This run uses the ASAP7 PDK with modified .lib files. The gates' delay, capacitance and power values were changed, so the results differ from those of the original ASAP7. The other PDK files (.lef, .gds, wire RC) are unchanged.

$ cat src/rtl/regfile_port_arbiter.sv
// Multi-requester read/write port arbiter in front of a single-port-pair register file.
// Optional post-reset clear sequence compiled in with REGFILE_ARB_CLEAR_EN.
module regfile_port_arbiter #(
  parameter int              REQS        = 4,
  parameter int              WIDTH       = 32,
  parameter int              N           = 5,
  parameter int              SIZE        = 32,
  parameter logic [WIDTH-1:0] CLEAR_VALUE = '0,
  localparam int             IDW         = (REQS > 1) ? $clog2(REQS) : 1
) (
  input  logic                  clk,
  input  logic                  rst_n,
  input  logic [REQS-1:0]       wr_valid,
  input  logic [REQS*N-1:0]     wr_index,
  input  logic [REQS*WIDTH-1:0] wr_data,
  output logic [REQS-1:0]       wr_ready,
  input  logic [REQS-1:0]       rd_valid,
  input  logic [REQS*N-1:0]     rd_index,
  output logic [REQS-1:0]       rd_ready,
  output logic                  rd_resp_valid,
  output logic [IDW-1:0]        rd_resp_id,
  output logic [WIDTH-1:0]      rd_resp_data,
  output logic [N-1:0]          rf_read_req,
  input  logic [WIDTH-1:0]      rf_read_resp,
  output logic                  rf_write_en,
  output logic [N-1:0]          rf_write_index,
  output logic [WIDTH-1:0]      rf_write_data,
  output logic                  busy
);

  // Round-robin pick: first set bit of valid scanning upward from ptr, wrapping.
  // Returns {found, index}.
  function automatic logic [IDW:0] rrPick(input logic [REQS-1:0] valid,
                                          input logic [IDW-1:0]  ptr);
    logic           found;
    logic [IDW-1:0] win;
    int             c;
    found = 1'b0;
    win   = '0;
    for (int i = 0; i < REQS; i++) begin
      c = int'(ptr) + i;
      if (c >= REQS) c = c - REQS;
      if (!found && valid[c]) begin
        found = 1'b1;
        win   = IDW'(c);
      end
    end
    return {found, win};
  endfunction

  logic           inClear;
  logic           runActive;
  logic [IDW-1:0] wrPtr, rdPtr;
  logic [IDW:0]   wrPick, rdPick;
  logic           wrGrant, rdGrant;
  logic [IDW-1:0] wrIdx, rdIdx;

`ifdef REGFILE_ARB_CLEAR_EN
  typedef enum logic {CLEAR, RUN} state_t;

  state_t       state, stateNext;
  logic [N-1:0] clearCnt;

  always_ff @(posedge clk or negedge rst_n) begin
    if (!rst_n) begin
      state    <= CLEAR;
      clearCnt <= '0;
    end else begin
      // NOTE: sequential state uses non-blocking assignments so every flop
      // samples pre-edge values regardless of statement order.
      state <= stateNext;
      if (state == CLEAR) clearCnt <= clearCnt + 1'b1;
    end
  end

  always_comb begin
    stateNext = state;
    if (state == CLEAR && clearCnt == N'(SIZE - 1)) stateNext = RUN;
  end

  assign inClear = (state == CLEAR);
`else
  // CLEAR_VALUE only matters when the clear sequence is built in.
  logic unusedClearValue;
  assign unusedClearValue = ^CLEAR_VALUE;
  assign inClear          = 1'b0;
`endif

  assign runActive = rst_n && !inClear;
  assign busy      = rst_n && inClear;

  assign wrPick  = rrPick(wr_valid, wrPtr);
  assign rdPick  = rrPick(rd_valid, rdPtr);
  assign wrGrant = runActive && wrPick[IDW];
  assign rdGrant = runActive && rdPick[IDW];
  assign wrIdx   = wrPick[IDW-1:0];
  assign rdIdx   = rdPick[IDW-1:0];

  always_comb begin
    // NOTE: every output gets a default before any branch so no path leaves
    // a signal unassigned, which would infer a latch.
    wr_ready       = '0;
    rd_ready       = '0;
    rf_write_en    = 1'b0;
    rf_write_index = '0;
    rf_write_data  = '0;
    rf_read_req    = '0;
`ifdef REGFILE_ARB_CLEAR_EN
    if (rst_n && inClear) begin
      rf_write_en    = 1'b1;
      rf_write_index = clearCnt;
      rf_write_data  = CLEAR_VALUE;
    end
`endif
    if (wrGrant) begin
      wr_ready[wrIdx] = 1'b1;
      rf_write_en     = 1'b1;
      rf_write_index  = wr_index[int'(wrIdx)*N +: N];
      rf_write_data   = wr_data[int'(wrIdx)*WIDTH +: WIDTH];
    end
    if (rdGrant) begin
      rd_ready[rdIdx] = 1'b1;
      rf_read_req     = rd_index[int'(rdIdx)*N +: N];
    end
  end

  // Pointers advance past the winner; the read response captures the
  // regfile's pre-write data, so a same-cycle write to the same index is not seen.
  always_ff @(posedge clk or negedge rst_n) begin
    if (!rst_n) begin
      wrPtr         <= '0;
      rdPtr         <= '0;
      rd_resp_valid <= 1'b0;
      rd_resp_id    <= '0;
      rd_resp_data  <= '0;
    end else begin
      if (wrGrant) wrPtr <= (int'(wrIdx) == REQS - 1) ? '0 : wrIdx + 1'b1;
      if (rdGrant) begin
        rdPtr        <= (int'(rdIdx) == REQS - 1) ? '0 : rdIdx + 1'b1;
        rd_resp_id   <= rdIdx;
        rd_resp_data <= rf_read_resp;
      end
      rd_resp_valid <= rdGrant;
    end
  end

endmodule

$ cat config.mk
export PLATFORM = asap7
export DESIGN_NAME = regfile_port_arbiter
export DESIGN_NICKNAME = d
export VERILOG_FILES = /design/src/rtl/regfile_port_arbiter.sv
export SDC_FILE = /design/constraint.sdc
export NUM_CORES = 1
export LEC_CHECK = 0
export ABC_AREA = 0
export BC_NLDM_LIB_FILES = /design/modified/asap7sc7p5t_AO_RVT_FF_nldm_211120.lib /design/modified/asap7sc7p5t_INVBUF_RVT_FF_nldm_220122.lib /design/modified/asap7sc7p5t_OA_RVT_FF_nldm_211120.lib /design/modified/asap7sc7p5t_SIMPLE_RVT_FF_nldm_211120.lib /design/modified/asap7sc7p5t_SEQ_RVT_FF_nldm_220123.lib
export BUFFER_PORTS_ARGS = -buffer_cell BUFx2_ASAP7_75t_R
export CORE_UTILIZATION = 40
export CORNER = BC
export DETAILED_ROUTE_END_ITERATION = 12
export PLACE_DENSITY_LB_ADDON = 0.15
export RECOVER_POWER = 50
export SYNTH_ARGS = -nofsm -noshare
export SYNTH_HDL_FRONTEND = slang
export SYNTH_SLANG_ARGS = --single-unit
$ cat constraint.sdc
# times in ps, capacitances in fF
create_clock -name clk -period 525 [get_ports clk]
set_input_delay 78.75 -clock clk [delete_from_list [all_inputs] [get_ports clk]]
set_output_delay 78.75 -clock clk [all_outputs]
set_load 1 [all_outputs]
$ cat asap7_excerpts/config.mk
# Some lines of asap7/config.mk
# The design's config.mk overrides what is set with ?=.
export DONT_USE_CELLS          = *x1p*_ASAP7* *xp*_ASAP7*
export DONT_USE_CELLS          += SDF* ICG*
export IO_PLACER_H             ?= M4
export IO_PLACER_V             ?= M5
export PLACE_DENSITY ?= 0.60
export MIN_ROUTING_LAYER       ?= M2
export MIN_CLK_ROUTING_LAYER   ?= M4
export MAX_ROUTING_LAYER       ?= M7
$ cat asap7_excerpts/tech.lef
# Some lines of asap7/lef/asap7_tech_1x_201209.lef
LAYER M2
  TYPE ROUTING ;
  DIRECTION HORIZONTAL ;
  WIDTH 0.018 ;
  PITCH 0.045 0.036 ;
END M2
LAYER M3
  TYPE ROUTING ;
  DIRECTION VERTICAL ;
  PITCH 0.036 ;
  WIDTH 0.018 ;
END M3
LAYER M4
  TYPE ROUTING ;
  DIRECTION HORIZONTAL ;
  PITCH 0.048 ;
  WIDTH 0.024 ;
END M4
LAYER M5
  TYPE ROUTING ;
  DIRECTION VERTICAL ;
  PITCH 0.048 ;
  WIDTH 0.024 ;
END M5
LAYER M6
  TYPE ROUTING ;
  DIRECTION HORIZONTAL ;
  PITCH 0.064 ;
  WIDTH 0.032 ;
END M6
LAYER M7
  TYPE ROUTING ;
  DIRECTION VERTICAL ;
  PITCH 0.064 ;
  WIDTH 0.032 ;
  TYPE ROUTING ;
  DIRECTION VERTICAL ;
END M7
# Some lines of asap7/lef/asap7sc7p5t_28_R_1x_220121a.lef
SITE asap7sc7p5t
  CLASS CORE ;
  SIZE 0.054 BY 0.270 ;
END asap7sc7p5t
$ cat asap7_excerpts/setRC.tcl
# Some lines of asap7/setRC.tcl
# Resistance in kohm and capacitance in fF, per um of wire. Final timing uses extracted values instead.
set_layer_rc -layer M2 -resistance 4.62311E-02 -capacitance 1.84542E-01
set_layer_rc -layer M3 -resistance 3.63251E-02 -capacitance 1.53955E-01
set_layer_rc -layer M4 -resistance 2.03083E-02 -capacitance 1.89434E-01
set_layer_rc -layer M5 -resistance 1.93005E-02 -capacitance 1.71593E-01
set_layer_rc -layer M6 -resistance 1.18619E-02 -capacitance 1.76146E-01
set_layer_rc -layer M7 -resistance 1.25311E-02 -capacitance 1.47030E-01
set_wire_rc -signal -resistance 3.23151E-02 -capacitance 1.73323E-01
set_wire_rc -clock -resistance 5.13971E-02 -capacitance 1.44549E-01
$ cat asap7_excerpts/modified/cells.lib
/* modified .lib: these are not the original PDK's values */
/* Excerpt of the modified library that the flow read. It holds, for a selection of cell families,
   the type with the most instances after synthesis of the first run. Some cells of the worst setup
   path after synthesis of the first run are included. Some of that path's arcs have their delay
   table, with only the index points near the path's slews and loads. Of an arc's conditions, only
   those that set its delay on the path are kept. The other tables are samples, cut to their first
   index points. Units and nominal conditions, the same in each file, are given once. Everything
   else is left out. */
/* /design/modified/asap7sc7p5t_AO_RVT_FF_nldm_211120.lib (modified) */
library (asap7sc7p5t_AO_RVT_FF_nldm_211120) {
  delay_model : table_lookup;
  capacitive_load_unit (1,ff);
  leakage_power_unit : "1pW";
  time_unit : "1ps";
  voltage_unit : "1V";
  input_threshold_pct_fall : 50;
  input_threshold_pct_rise : 50;
  nom_voltage : 0.77;
  output_threshold_pct_fall : 50;
  output_threshold_pct_rise : 50;
  slew_lower_threshold_pct_fall : 10;
  slew_lower_threshold_pct_rise : 10;
  slew_upper_threshold_pct_fall : 90;
  slew_upper_threshold_pct_rise : 90;
  lu_table_template (delay_template_7x7_x1) {
    variable_1 : input_net_transition;
    variable_2 : total_output_net_capacitance;
  }
  power_lut_template (power_template_7x7_x1) {
    variable_1 : input_transition_time;
    variable_2 : total_output_net_capacitance;
  }
  cell (AO21x1_ASAP7_75t_R) {
    area : 0.08748;
    leakage_power () {
      value : 33.6262;
    }
    pin (Y) {
      direction : output;
      function : "(A1 * A2) + (B)";
      max_capacitance : 46.08;
      internal_power () {
        related_pin : "B";
        when : "(!A1 * !A2)";
        rise_power (power_template_7x7_x1) {
          index_1 ("5, 10, 20");
          index_2 ("0.72, 1.44");
          values ( \
            "0.169406, 0.177375", \
            "0.161272, 0.167829", \
            "0.156509, 0.162453" \
          );
        }
      }
    }
    pin (A1) {
      direction : input;
      capacitance : 0.75021;
    }
    pin (A2) {
      direction : input;
      capacitance : 0.767349;
    }
    pin (B) {
      direction : input;
      capacitance : 0.7677;
    }
  }
  cell (AO221x1_ASAP7_75t_R) {
    area : 0.1458;
    pin (Y) {
      direction : output;
      function : "(A1 * A2) + (B1 * B2) + (C)";
      max_capacitance : 46.08;
      timing () {
        related_pin : "B2";
        timing_sense : positive_unate;
        timing_type : combinational;
        when : "(A1 * !A2 * B1 * !C)";
        cell_fall (delay_template_7x7_x1) {
          index_1 ("10, 20, 40");
          index_2 ("0.72, 1.44");
          values ( \
            "18.9304, 21.2725", \
            "21.6097, 23.9392", \
            "26.0193, 28.3842" \
          );
        }
      }
    }
    pin (A1) {
      direction : input;
      capacitance : 0.634522;
    }
    pin (A2) {
      direction : input;
      capacitance : 0.593157;
    }
    pin (B1) {
      direction : input;
      capacitance : 0.690226;
    }
    pin (B2) {
      direction : input;
      capacitance : 0.650479;
    }
    pin (C) {
      direction : input;
      capacitance : 0.646639;
    }
  }
}
/* /design/modified/asap7sc7p5t_INVBUF_RVT_FF_nldm_220122.lib (modified) */
library (asap7sc7p5t_INVBUF_RVT_FF_nldm_211120) {
  lu_table_template (delay_template_7x7_x1) {
    variable_1 : input_net_transition;
    variable_2 : total_output_net_capacitance;
  }
  cell (BUFx2_ASAP7_75t_R) {
    area : 0.0729;
    leakage_power () {
      value : 46.0987;
    }
    pin (Y) {
      direction : output;
      function : "A";
      max_capacitance : 92.16;
      timing () {
        related_pin : "A";
        timing_sense : positive_unate;
        timing_type : combinational;
        cell_fall (delay_template_7x7_x1) {
          index_1 ("10, 20, 40");
          index_2 ("2.88, 5.76, 11.52, 23.04");
          values ( \
            "13.9685, 17.0354, 22.6567, 33.5703", \
            "16.5073, 19.5763, 25.1635, 36.0711", \
            "20.4633, 23.6369, 29.2975, 40.219" \
          );
        }
      }
    }
    pin (A) {
      direction : input;
      capacitance : 0.600124;
    }
  }
  cell (INVx1_ASAP7_75t_R) {
    area : 0.04374;
    leakage_power () {
      value : 19.2436;
    }
    pin (Y) {
      direction : output;
      function : "!A";
      max_capacitance : 46.08;
    }
    pin (A) {
      direction : input;
      capacitance : 0.581159;
    }
  }
  cell (INVx2_ASAP7_75t_R) {
    area : 0.05832;
    pin (Y) {
      direction : output;
      function : "!A";
      max_capacitance : 92.16;
      timing () {
        related_pin : "A";
        timing_sense : negative_unate;
        timing_type : combinational;
        cell_fall (delay_template_7x7_x1) {
          index_1 ("5, 10");
          index_2 ("2.88, 5.76, 11.52");
          values ( \
            "5.52193, 8.5343, 14.5162", \
            "6.85323, 9.92937, 15.9258" \
          );
        }
      }
    }
    pin (A) {
      direction : input;
      capacitance : 1.12238;
    }
  }
}
/* /design/modified/asap7sc7p5t_OA_RVT_FF_nldm_211120.lib (modified) */
library (asap7sc7p5t_OA_RVT_FF_nldm_211120) {
  lu_table_template (delay_template_7x7_x1) {
    variable_1 : input_net_transition;
    variable_2 : total_output_net_capacitance;
  }
  cell (OA211x2_ASAP7_75t_R) {
    area : 0.11664;
    leakage_power () {
      value : 51.6389;
    }
    pin (Y) {
      direction : output;
      function : "(A1 * B * C) + (A2 * B * C)";
      max_capacitance : 92.16;
      timing () {
        related_pin : "C";
        timing_sense : positive_unate;
        timing_type : combinational;
        when : "(A1 * A2 * B)";
        cell_fall (delay_template_7x7_x1) {
          index_1 ("5, 10");
          index_2 ("1.44, 2.88");
          values ( \
            "25.5151, 28.2452", \
            "26.9504, 29.693" \
          );
        }
      }
    }
    pin (A1) {
      direction : input;
      capacitance : 0.638576;
    }
    pin (A2) {
      direction : input;
      capacitance : 0.673094;
    }
    pin (B) {
      direction : input;
      capacitance : 0.51568;
    }
    pin (C) {
      direction : input;
      capacitance : 0.527768;
    }
  }
}
/* /design/modified/asap7sc7p5t_SIMPLE_RVT_FF_nldm_211120.lib (modified) */
library (asap7sc7p5t_SIMPLE_RVT_FF_nldm_250407) {
  lu_table_template (delay_template_7x7) {
    variable_1 : input_net_transition;
    variable_2 : total_output_net_capacitance;
  }
  power_lut_template (power_template_7x7) {
    variable_1 : input_transition_time;
    variable_2 : total_output_net_capacitance;
  }
  cell (AND3x1_ASAP7_75t_R) {
    area : 0.08748;
    cell_leakage_power : 38.6894;
    leakage_power () {
      value : 38.6894;
    }
    pin (Y) {
      direction : output;
      function : "(A * B * C)";
      max_capacitance : 46.08;
      timing () {
        related_pin : "A";
        timing_sense : positive_unate;
        timing_type : combinational;
        cell_rise (delay_template_7x7) {
          index_1 ("5, 10, 20");
          index_2 ("0.72, 1.44, 2.88");
          values ( \
            "15.5534, 18.0812, 22.3976", \
            "16.7933, 19.3071, 23.6168", \
            "19.2512, 21.7781, 26.1014" \
          );
        }
      }
      internal_power () {
        related_pin : "C";
        rise_power (power_template_7x7) {
          index_1 ("5, 10");
          index_2 ("0.72, 1.44");
          values ( \
            "0.362125, 0.371959", \
            "0.351447, 0.361175" \
          );
        }
      }
    }
    pin (A) {
      direction : input;
      capacitance : 0.777453;
    }
    pin (B) {
      direction : input;
      capacitance : 0.728812;
    }
    pin (C) {
      direction : input;
      capacitance : 0.768046;
    }
  }
  cell (NAND2x1_ASAP7_75t_R) {
    area : 0.08748;
    cell_leakage_power : 29.9393;
    leakage_power () {
      value : 29.9393;
    }
    pin (Y) {
      direction : output;
      function : "(!A) + (!B)";
      max_capacitance : 46.08;
      timing () {
        related_pin : "A";
        timing_sense : negative_unate;
        timing_type : combinational;
        cell_rise (delay_template_7x7) {
          index_1 ("5, 10, 20");
          index_2 ("0.72, 1.44, 2.88");
          values ( \
            "4.88561, 6.14704, 8.59906", \
            "5.91821, 7.18717, 9.65588", \
            "7.74541, 9.25527, 11.8213" \
          );
        }
      }
    }
    pin (A) {
      direction : input;
      capacitance : 0.960292;
    }
    pin (B) {
      direction : input;
      capacitance : 0.961689;
    }
  }
  cell (NOR2x1_ASAP7_75t_R) {
    area : 0.08748;
    cell_leakage_power : 31.6523;
    leakage_power () {
      value : 31.6523;
    }
    pin (Y) {
      direction : output;
      function : "(!A * !B)";
      max_capacitance : 46.08;
      timing () {
        related_pin : "B";
        timing_sense : negative_unate;
        timing_type : combinational;
        cell_fall (delay_template_7x7) {
          index_1 ("10, 20");
          index_2 ("0.72, 1.44, 2.88");
          values ( \
            "6.66812, 8.52798, 11.8244", \
            "8.28167, 10.7409, 14.6737" \
          );
        }
      }
    }
    pin (A) {
      direction : input;
      capacitance : 1.22017;
    }
    pin (B) {
      direction : input;
      capacitance : 1.23669;
    }
  }
  cell (OR3x1_ASAP7_75t_R) {
    area : 0.08748;
    cell_leakage_power : 60.4296;
    leakage_power () {
      value : 60.4296;
    }
    pin (Y) {
      direction : output;
      function : "(A) + (B) + (C)";
      max_capacitance : 46.08;
      timing () {
        related_pin : "A";
        timing_sense : positive_unate;
        timing_type : combinational;
        cell_rise (delay_template_7x7) {
          index_1 ("5, 10");
          index_2 ("0.72, 1.44");
          values ( \
            "5.49204, 6.63636", \
            "6.26571, 7.41147" \
          );
        }
      }
    }
    pin (A) {
      direction : input;
      capacitance : 0.745212;
    }
    pin (B) {
      direction : input;
      capacitance : 0.699033;
    }
    pin (C) {
      direction : input;
      capacitance : 0.736746;
    }
  }
  cell (TIEHIx1_ASAP7_75t_R) {
    area : 0.04374;
    cell_leakage_power : 0.354587;
    leakage_power () {
      value : 0.354587;
    }
    pin (H) {
      direction : output;
      function : "1";
    }
  }
  cell (XNOR2x2_ASAP7_75t_R) {
    area : 0.16038;
    cell_leakage_power : 69.4643;
    leakage_power () {
      value : 69.4643;
    }
    pin (Y) {
      direction : output;
      function : "(A * B) + (!A * !B)";
      max_capacitance : 92.16;
      timing () {
        related_pin : "A";
        timing_sense : non_unate;
        timing_type : combinational;
        cell_rise (delay_template_7x7) {
          index_1 ("5, 10");
          index_2 ("1.44, 2.88");
          values ( \
            "14.1, 15.6418", \
            "14.8857, 16.4312" \
          );
        }
      }
    }
    pin (A) {
      direction : input;
      capacitance : 0.865792;
    }
    pin (B) {
      direction : input;
      capacitance : 0.811472;
    }
  }
}
/* /design/modified/asap7sc7p5t_SEQ_RVT_FF_nldm_220123.lib (modified) */
library (asap7sc7p5t_SEQ_RVT_FF_nldm_220123) {
  lu_table_template (delay_template_7x7) {
    variable_1 : input_net_transition;
    variable_2 : total_output_net_capacitance;
  }
  power_lut_template (passive_power_template_7x1) {
    variable_1 : input_transition_time;
  }
  cell (DFFASRHQNx1_ASAP7_75t_R) {
    area : 0.37908;
    leakage_power () {
      value : 93.4288;
    }
    pin (QN) {
      direction : output;
      function : "IQN";
      max_capacitance : 46.08;
      timing () {
        related_pin : "CLK";
        timing_sense : non_unate;
        timing_type : rising_edge;
        cell_rise (delay_template_7x7) {
          index_1 ("5, 10, 20");
          index_2 ("0.72, 1.44");
          values ( \
            "25.8607, 28.3331", \
            "26.9213, 29.4007", \
            "28.8168, 31.2964" \
          );
        }
      }
    }
    pin (CLK) {
      direction : input;
      capacitance : 0.417616;
      internal_power () {
        when : "(!D * !RESETN * !SETN * !QN)";
        rise_power (passive_power_template_7x1) {
          index_1 ("5, 10");
          values ( \
            "0.364605, 0.359329" \
          );
        }
      }
    }
    pin (D) {
      direction : input;
      capacitance : 0.517446;
    }
    pin (RESETN) {
      direction : input;
      capacitance : 0.666414;
    }
    pin (SETN) {
      direction : input;
      capacitance : 0.966502;
    }
    ff (IQN,IQNN) {
      clear : "!SETN";
      clocked_on : "CLK";
      next_state : "!D";
      preset : "!RESETN";
    }
  }
}
The following results are with the modified .lib, not the original.
Word-level counts from Yosys, hierarchy flattened
Index checks and enable logic that the tools add are counted.
Widths: inputs -> output; s select.
- bits in read-only memories: 0
- output and inout port bits: 87
- memories kept: 0
- latch bits: 0
- word-level logic and storage cells: 124
- input bits: 210
- bits in registers: 39
- memory bits (writable): 0
- eq/ne operators: 2
- $mul: 2
- divide/modulo/power cells: 0
- bitwise gates (word level): 0
- $add $sub $neg: 16
- multiplexer cells: 60
- reduce and logical (&&, ||, !) cells: 16
- $lt $le $gt $ge: 20
- shift-type cells: 3
- operators with widths (kind ; number):
    $mux 32 ; 9
    $lt 32x4->1 const B ; 8
    $shiftx 128x8->32 ; 1
    $shiftx 20x6->5 ; 2
    $mux 1 ; 27
    $sub 3x3->4 const B ; 6
    $mux 2 ; 10
    $ge 3x3->1 const B ; 6
    $bmux 1 s2 ; 8
    $add 2x2->3 const B ; 4
    $logic_and 1x1->1 ; 10
    $mul 2x3->5 const B ; 2
    $mux 5 ; 2
    $mux 4 ; 2
    $sub 2x3->4 const B ; 2
    $add 2x1->3 const B ; 2
    $ge 2x3->1 const B ; 2
    $logic_not 1->1 ; 6
    $lt 2x3->1 const B ; 2
    $add 2x1->2 const B ; 2
    $demux 1 s2 ; 2
    $eq 2x1->1 const B ; 2
    $ge 2x1->1 const B ; 2

Depth between registers and ports, before layout
Gate-level depths: netlist of the first run.
- word-level depth: 20
- depth in mapped cells: 7
- gate-level depth less buffers: 6

Worst setup path before layout of the first run
Ideal clock, no wire load.
- path type: input to output
- start: in wr_valid[1]
- end: out rf_write_data[12]
- arrival: 196.6 ps
- data required time: 446.2 ps
- slack: 249.7 ps
- stages: 7
- path buffers: 2
- cell sequence: INVx2 OA211x2 OAI22x1 BUFx3 NOR2x1 BUFx2 AO221x1
- longest elaborated chain between the ends: 15
- elaborated cells on any way between the ends: 29
- classes of those cells: 1 x shift; 21 x mux; 7 x reduce/logical
- ends and longest elaborated chain (element ; line ; RTL):
    from (decl) ; 13 ; input logic [REQS-1:0] wr_valid,
    $bmux 1 s2 ; 43 ; if (!found && valid[c]) begin
    $mux 1 (not written as such) (2 in a row) ; 43 ;
    $mux 1 ; 43 ;
    $logic_not 1->1 ; 43 ;
    $logic_and 1x1->1 ; 43 ;
    $mux 1 ; 43 ;
    $logic_not 1->1 ; 43 ;
    $logic_and 1x1->1 ; 43 ;
    $mux 1 ; 43 ;
    $logic_not 1->1 ; 43 ;
    $logic_and 1x1->1 ; 43 ;
    $mux 2 / $mux 1 (equally long branches) ; 43 ;
    $shiftx 128x8->32 / $logic_and 1x1->1 (equally long branches) ; 119, 94 ;
    $mux 32 * ; 115 ; if (wrGrant) begin
    to (decl) ; 27 ; output logic [WIDTH-1:0] rf_write_data,
Mark *: on every way between the ends. The rest lies on a longest branch, timed or not. The select of a mux whose other input is x is not followed.

Worst setup path after layout of the first run
- start: in wr_valid[0]
- end: out rf_write_data[19]
Same word-level chain as after synthesis.

Use of the excerpt's cells after synthesis of the first run
- cells by type (cell type ; number ; total area (um^2)):
    AND3x1 ; 75 ; 6.561
    AO21x1 ; 51 ; 4.461
    BUFx2 ; 48 ; 3.499
    INVx1 ; 46 ; 2.012
    DFFASRHQNx1 ; 39 ; 14.784
    AO221x1 ; 37 ; 5.395
    OA211x2 ; 14 ; 1.633
    NAND2x1 ; 3 ; 0.262
    NOR2x1 ; 2 ; 0.175
    OR3x1 ; 2 ; 0.175
    XNOR2x2 ; 1 ; 0.160
    INVx2 ; 1 ; 0.058
    TIEHIx1 ; 1 ; 0.044
    types not in the excerpt (15) ; 146 ; 15.790
    total ; 466 ; 55.010

Slew, load and delay along the worst setup path after synthesis of the first run
Ideal clock, no wire load.
- path type: input to output
- arrival at the input port: 78.8 ps
- arcs (cell type ; arc ; edges ; slew at the input (ps) ; output load (fF) ; arc delay (ps) ; arrival at the output (ps)):
    INVx2 ; A to Y ; rise to fall ; 0.0 ; 3.32 ; 4.6 ; 83.4
    OA211x2 ; C to Y ; fall to fall ; 7.4 ; 1.41 ; 26.2 ; 109.6
    OAI22x1 ; A1 to Y ; fall to rise ; 10.5 ; 3.12 ; 14.2 ; 123.8
    BUFx3 ; A to Y ; rise to rise ; 27.0 ; 7.77 ; 19.1 ; 142.8
    NOR2x1 ; B to Y ; rise to fall ; 15.4 ; 2.40 ; 12.1 ; 155.0
    BUFx2 ; A to Y ; fall to fall ; 17.1 ; 7.02 ; 20.1 ; 175.0
    AO221x1 ; B2 to Y ; fall to fall ; 16.5 ; 1.00 ; 21.6 ; 196.6
- arrival: 196.6 ps
- data required time: 446.2 ps
- slack: 249.7 ps

The following results are with the modified .lib, not the original.
==> impl_metrics.toml, run 1 <==
[yosys]
synth_area_um2 = 55.0
syn_inst = 466
syn-mean-instance-area_um2 = 0.118
netlist.top_cell.by_area = "DFFASRHQNx1"
ys_ff_latch = 39
synth-seq-area-share = 0.269
netlist.area_leader.share = 0.269
yosysWarningCount = 1
synth.distinct_cells = 28
synthTopCellsByArea = "DFFASRHQNx1, AND3x1, AO22x1, AO221x1, AO21x1"

[timing]
max_slew_margin = -0.189
fin_skew_ps = 1.56
max_freq_ghz = 2.18
setup_viol = 0
holdWs_ps = 35.1
setup-tns-final_ps = 0
finalHoldViolations = 0
rsz0062_at_grt = "false"
slew_violations = 78
tightest_slew_ps = 380
fin_crit_ps = 459
fin_crit_sh = 0.873

[drt]
remaining_drc_errors = 0
routed_wirelength_um = 1800
routed_via_density = 7.24
firstDrtPassIters = 4
initialDrtViolationCount = 219
num_vias = 6095
wl_per_cell_um = 2.14
drtAntennaViolNets = 0

[clock_network]
cts_buffers = 5
clockBufferDepth = 2
hold_buffers = 0
ctsResizeCount = 0
clockRootBuffer = "BUFx4"
postCtsSetupBuffers = 0
clk_latency_ps = 33
cts.sinks = 39
htreeDepth = 2
clk_pin_slew_ps = 13
cts_tree = "done"

[die]
io_pins = 297
start_util = 0.406
die_y_um = 13.7
dieArea_um2 = 188
core_area_um2 = 135
num_rows = 43
die_w_um = 13.7

[worst_hold_path]
worstHoldEndpoint = "rdPtr[0]"
min_path_cells = 1
min_from = "rdPtr[0]"
hold_path.class = "register to register"

[finish]
syn2layout_area_growth_pct = 40.6
instances_no_fill = 842
final_net_count = 965
num_antenna_cells = 0
post_route_cells_drive_above_1_share = 0.495
final_cell_area_um2 = 77.4

[placement]
gp_congestion = 0.592
dp.cells = 834
io_buffers = 295
post-dp-hpwl_um = 1370
dpl-instance-area_um2 = 76.7

[outcome]
violations = "capacitance limit, slew limit"
run_status = "finished, violations left"

[global_route]
grt_overflow = 0
grt_pass1_wl_um = 2760
grt_max_degree = 78
grt_pass1_vias = 5606
gr-usage-all-layers = 0.109

[setup_path]
end_kind = "output port"
rrSetupSlack_ps = 212
crit_path_max_fanout = 77
startpoint_type = "primary input"
cp.arrival_ps = 380
required_ps = 446
r2r_start = "wrPtr[1]"
startpoint = "wr_valid[0]"
worst-setup-path-type = "primary input to output port"
ff2ff_path_depth = 5
regToRegEndpoint = "wrPtr[1]"

[power_and_ir_drop]
vdd_drop_max_v = 0.00222
power_leakage_nw = 21.0
powerDensity_nw_per_um2 = 7400

[flow_run]
max_cap_viol_count = 1
metal layers:
metal,vias to the layer above,track usage,part of all wire,wire (µm)
M6,0,0,0,0
M2,3044,0.251,0.34,617
M3,615,0.193,0.43,772
M1,2274,-,-,-
M4,162,0.0416,0.14,255
M7,-,0,0,0
M5,0,0.0545,0.085,152
worst max-delay path, cell delays in order:
cell	delay [ps]
BUFx2	11
AND2x2	15
AO21x1	14
AO221x1	142
AO22x1	45
AO221x1	18
BUFx2	12
flip-flops by register name (all words and copies together) (netlist names):
name / count
rd_resp_data: 32
rdPtr: 2
rd_resp_id: 2
wrPtr: 2
rd_resp_valid: 1
final cells by class:
type                       instances  area (µm²)
tie                               40        1.75
clock inverter                     3       0.190
clock buffer                       5       0.510
inverter                          47        2.07
multi-input combinational        322        33.6
fill                             775        58.1
sequential                        39        14.8
timing repair buffer             300        21.9
tap                               86        2.51
metrics by stage:
stage | power, mW | setup slack (ps) | utilization
global placement | 0.513 | 149 | 0.566
global route | 0.594 | 72.9 | 0.571
floorplan | 0.433 | 250 | -
detailed placement | 0.516 | 145 | 0.566
CTS | 0.569 | 145 | 0.571
finish | 0.573 | 66.5 | 0.571
how the worst max path moves through the flow:
stage,cells after the start,to,slack [ps]
after global routing,7,rf_write_data[19],73
final,7,rf_write_data[19],66
after global placement,8,rf_read_req[1],149
after CTS,6,rf_write_index[0],145
after floorplan,7,rf_write_data[12],250
after detailed placement,6,rf_write_index[0],145
power breakdown:
group	total (mW)	internal, mW	switching (mW)
sequential	0.132	0.122	0.00992
clock	0.0536	0.0206	0.0331
combinational	0.387	0.197	0.190
total	0.573	0.340	0.233
logic make-up after synthesis:
logic type / after synthesis / synth area share
XOR/XNOR: 1 / 0.00292
buffers and inverters: 103 / 0.118
AO/OA/AOI/OAI: 155 / 0.334
other: 2 / 0.00159
flip-flops: 39 / 0.269
AND/OR/NAND/NOR: 166 / 0.274
synthesized netlist by cell type, drive strengths merged:
library cell and n:
OA211 14, NOR2 2, AO22 42, OA21 5, INV 47, TIELO 1, AO21 51, OR3 2
XNOR2 1, BUF 56, AOI22 1, OAI22 1, AND2 45, TIEHI 1, DFFASRHQN 39, OR4 1
AND3 75, AOI221 1, OAI21 1, AND4 37, OR2 1, NAND2 3, AOI21 1, AO221 38
cell usage in the layout (no fill, tap or decap), drive strengths merged:
master and n:
AND3 75, AND2 45, TIEHI 39, DFFASRHQN 39
AO221 38, AO22 42, NAND2 3, AOI21 1
OAI21 1, OA211 14, OR4 1, AND4 37
OAI22 1, OR2 1, INV 50, BUF 305
AO21 51, OA21 5, AOI22 1, TIELO 1
NOR2 2, OR3 2, AOI221 1, XNOR2 1
Note: power is estimated with default switching activity, not from simulation.
==> run 2, diff against run 1 <==
==> constraint.sdc (replaced) <==
# times in ps, capacitances in fF
create_clock -name clk -period 525 [get_ports clk]
set_input_delay 52.5 -clock clk [delete_from_list [all_inputs] [get_ports clk]]
set_output_delay 52.5 -clock clk [all_outputs]
set_load 1 [all_outputs]
The following results are with the modified .lib, not the original.
==> impl_metrics.toml, run 2 (synthesis gave the netlist of run 1 again) <==
[finish]
post_route_cells_drive_above_1_share = 0.498
multiInputGateArea_um2 = 33.6
final_net_count = 966
fillers = 782
largest-register = "rd_resp_data"
syn2layout_area_growth_pct = 41.0
seq_area_um2 = 14.8
num_antenna_cells = 0
utilization = 0.573
largest_reg_flops = 32
final_common_cell = "BUFx2"
final_cell_mix = "BUFx2, AND3x1, AO21x1"

[clock_network]
postCtsSetupBuffers = 0
clk_pin_slew_ps = 14
cts_tree = "done"
htreeDepth = 2
clockRootBuffer = "BUFx4"
clockBufferDepth = 2
cts.sinks = 39
clk_latency_ps = 33
cts_buffers = 5
ctsResizeCount = 0
hold_buffers = 0

[timing]
fin_crit_sh = 0.655
setup-tns-final_ps = 0
fin_skew_ps = 2.02
fin_crit_ps = 344
max_freq_ghz = 2.91
finalHoldViolations = 0
slew_violations = 0
rsz0062_at_grt = "false"
max_slew_margin = 0.360
setup_viol = 0
tightest_slew_ps = 205

[drt]
routed_via_density = 7.25
firstDrtPassIters = 4
wl_per_cell_um = 2.15
remaining_drc_errors = 0
initialDrtViolationCount = 173
routed_wirelength_um = 1810
drtAntennaViolNets = 0
num_vias = 6113

[die]
dieArea_um2 = 188
start_util = 0.406
core_area_um2 = 135
io_pins = 297
die_w_um = 13.7
num_rows = 43
die_y_um = 13.7

[placement]
io_buffers = 295
post-dp-hpwl_um = 1370
gp_congestion = 0.592

[power_and_ir_drop]
vdd_drop_max_v = 0.00211
powerDensity_nw_per_um2 = 7420
power_leakage_nw = 21.1

[worst_hold_path]
hold_path.class = "register to register"

[setup_path]
crit_chain = "BUFx2 -> BUFx2 -> NAND2x1 -> BUFx2 -> INVx1 -> AND2x2 -> AO22x1 -> BUFx2"
cpPeakStageDelay_ps = 54
rrSetupSlack_ps = 304
startpoint_type = "primary input"
required_ps = 473
cp.arrival_ps = 291
end_kind = "output port"
worst-setup-path-type = "primary input to output port"
cp_slowest_cell = "BUFx2"
crit_top_cell = "BUFx2"
crit_path_max_fanout = 74

[flow_run]
max_cap_viol_count = 0

[global_route]
grt_max_degree = 79
gr-usage-all-layers = 0.111
grt_pass1_wl_um = 2770
grt_pass1_vias = 5557
grt_overflow = 0

[outcome]
run_status = "finished clean"
## run 2: changes by cell type in the layout (fill, tap and decap cells not counted), sizes merged
cell,change
BUF,+2
INV,-1
## run 2: cell type report
type | instances | area share
Clock buffer | 6 | 0.00808
Clock inverter | 2 | 0.00226
Inverter | 47 | 0.0267
Multi-Input combinational cell | 322 | 0.434
Sequential cell | 39 | 0.191
Tap cell | 86 | 0.0323
Tie cell | 40 | 0.0226
Timing Repair Buffer | 301 | 0.284
## run 2: path summary, 6_finish.rpt
check,cells past startpoint,from,end
min in group asynchronous,2,rst_n,wrPtr[0]
max reg2reg,5,wrPtr[1],wrPtr[1]
min,1,rdPtr[0],rdPtr[0]
max,8,rst_n,rf_read_req[1]
min reg2reg,1,rdPtr[0],rdPtr[0]
max in group asynchronous,2,rst_n,rd_resp_id[0]
## run 2: stage by stage
stage	power (mW)	hold WS, ps	area, µm²	setup WS, ps	std cells
final	0.575	34.8	77.6	181	843
after global routing	0.597	35.6	77.6	162	843
after CTS	0.576	34.7	77.6	196	843
after detailed placement	0.516	34.6	76.8	206	835
after global placement	0.513	33.8	76.8	209	835
after floorplan	0.433	32.1	56.7	302	504
## run 2: metal layers
| metal | up-vias | track usage | wire length, µm |
|---|---|---|---|
| M1 | 2276 | - | - |
| M2 | 3087 | 0.253 | 634 |
| M3 | 584 | 0.194 | 762 |
| M4 | 166 | 0.0414 | 246 |
| M5 | 0 | 0.0621 | 171 |
| M6 | 0 | 0 | 0 |
| M7 | - | 0 | 0 |
## run 2: where the power goes
| group | internal [mW] | switching (mW) |
|---|---|---|
| sequential | 0.122 | 0.00978 |
| combinational | 0.194 | 0.190 |
| clock | 0.0251 | 0.0345 |
## run 2: critical path: cells and delay by family
family          cells  cell delay, ps
simple gates        2              48
buf+inv             5             144
compound gates      1              19
==> run 3, diff against run 2 <==
==> constraint.sdc (replaced) <==
# times in ps, capacitances in fF
create_clock -name clk -period 310 [get_ports clk]
set_input_delay 31 -clock clk [delete_from_list [all_inputs] [get_ports clk]]
set_output_delay 31 -clock clk [all_outputs]
set_load 1 [all_outputs]
The following results are with the modified .lib, not the original.
==> impl_metrics.toml, run 3 (synthesis gave the netlist of run 1 again) <==
[outcome]
run_status = "finished clean"

[clock_network]
clockBufferDepth = 2
clockRootBuffer = "BUFx4"
cts_buffers = 5
clk_pin_slew_ps = 13
postCtsSetupBuffers = 0
cts.sinks = 39
ctsResizeCount = 0
hold_buffers = 0
htreeDepth = 2
cts_tree = "done"
clk_latency_ps = 32

[timing]
finalHoldViolations = 0
max_slew_margin = 0.373
fin_crit_ps = 287
tightest_slew_ps = 201
rsz0062_at_grt = "false"
max_freq_ghz = 3.49
fin_skew_ps = 1.28
setup_viol = 0
fin_crit_sh = 0.925
holdWs_ps = 19.2
slew_violations = 0
setup-tns-final_ps = 0

[drt]
routed_via_density = 7.21
firstDrtPassIters = 4
num_vias = 6123
wl_per_cell_um = 2.11
remaining_drc_errors = 0
drtAntennaViolNets = 0
routed_wirelength_um = 1790
initialDrtViolationCount = 224

[die]
num_rows = 43
die_y_um = 13.7
start_util = 0.406
dieArea_um2 = 188
core_area_um2 = 135
io_pins = 297
die_w_um = 13.7

[finish]
final_net_count = 972
final_common_cell = "BUFx2"
seq_area_um2 = 14.8
largest-register = "rd_resp_data"
syn2layout_area_growth_pct = 42.4
multiInputGateArea_um2 = 33.6
final_cell_mix = "BUFx2, AND3x1, AO21x1"
fillers = 757
num_antenna_cells = 0
post_route_cells_drive_above_1_share = 0.502
largest_reg_flops = 32

[power_and_ir_drop]
powerDensity_nw_per_um2 = 12500
power_uw = 980
vdd_drop_max_v = 0.00396
power_leakage_nw = 21.5

[setup_path]
required_ps = 279
cp.arrival_ps = 256
startpoint_type = "primary input"
crit_path_max_fanout = 74
end_kind = "output port"
worst-setup-path-type = "primary input to output port"

[global_route]
grt_pass1_wl_um = 2760
grt_pass1_vias = 5644
gr-usage-all-layers = 0.110
grt_overflow = 0
grt_max_degree = 75

[worst_hold_path]
hold_path.class = "primary input to register"

[placement]
post-dp-hpwl_um = 1380
io_buffers = 295
gp_congestion = 0.593

[flow_run]
max_cap_viol_count = 0
[run 3: changes by cell type in the layout (fill, tap and decap cells not counted), sizes merged]
cell  previous run  this run
BUF            307       314
INV             49        48
[run 3: worst paths after layout]
check | slack [ps] | cells past startpoint | from | to
worst max-delay path | 23 | 7 | rst_n | rf_read_req[3]
worst min-delay path | 19 | 3 | rf_read_resp[10] | rd_resp_data[10]
worst max register to register | 132 | 5 | wrPtr[1] | wrPtr[1]
worst min register to register | 34 | 1 | rdPtr[0] | rdPtr[0]
max in group asynchronous | 224 | 2 | rst_n | wrPtr[1]
min in group asynchronous | 36 | 2 | rst_n | rd_resp_data[17]
[run 3: routing by layer]
layer  global-route usage  wire length (µm)
M2                  0.237               585
M3                  0.202               783
M4                 0.0460               263
M5                 0.0595               161
M6                      0                 0
M7                      0                 0
[run 3: metrics by stage]
stage / util / instance area (µm²) / worst slack, ps / cells
3_5_place_dp: 0.573 / 77.5 / 70.7 / 841
2_1_floorplan: - / 56.7 / 118 / 504
5_1_grt: 0.578 / 78.3 / 16.0 / 849
6_report: 0.578 / 78.3 / 23.2 / 849
3_3_place_gp: 0.573 / 77.5 / 72.8 / 841
4_1_cts: 0.579 / 78.4 / 43.1 / 849
[run 3: power by group]
group / internal, mW / switching [mW] / leakage (nW)
combinational: 0.330 / 0.326 / 19.0
sequential: 0.207 / 0.0160 / 2.22
clock: 0.0463 / 0.0549 / 0.329
[run 3: worst max-delay path: stages]
cell	delay, ps
BUFx2	10
BUFx2	47
NAND2x1	24
BUFx2	44
NOR2x1	29
AO22x1	23
BUFx2	11
[run 3: cell type report]
cell class / instances / share of cell area
multi-input combinational: 322 / 0.429
timing repair buffer: 307 / 0.291
sequential: 39 / 0.189
tap: 86 / 0.0320
inverter: 47 / 0.0264
tie: 40 / 0.0223
clock buffer: 7 / 0.00949
clock inverter: 1 / 0.000931
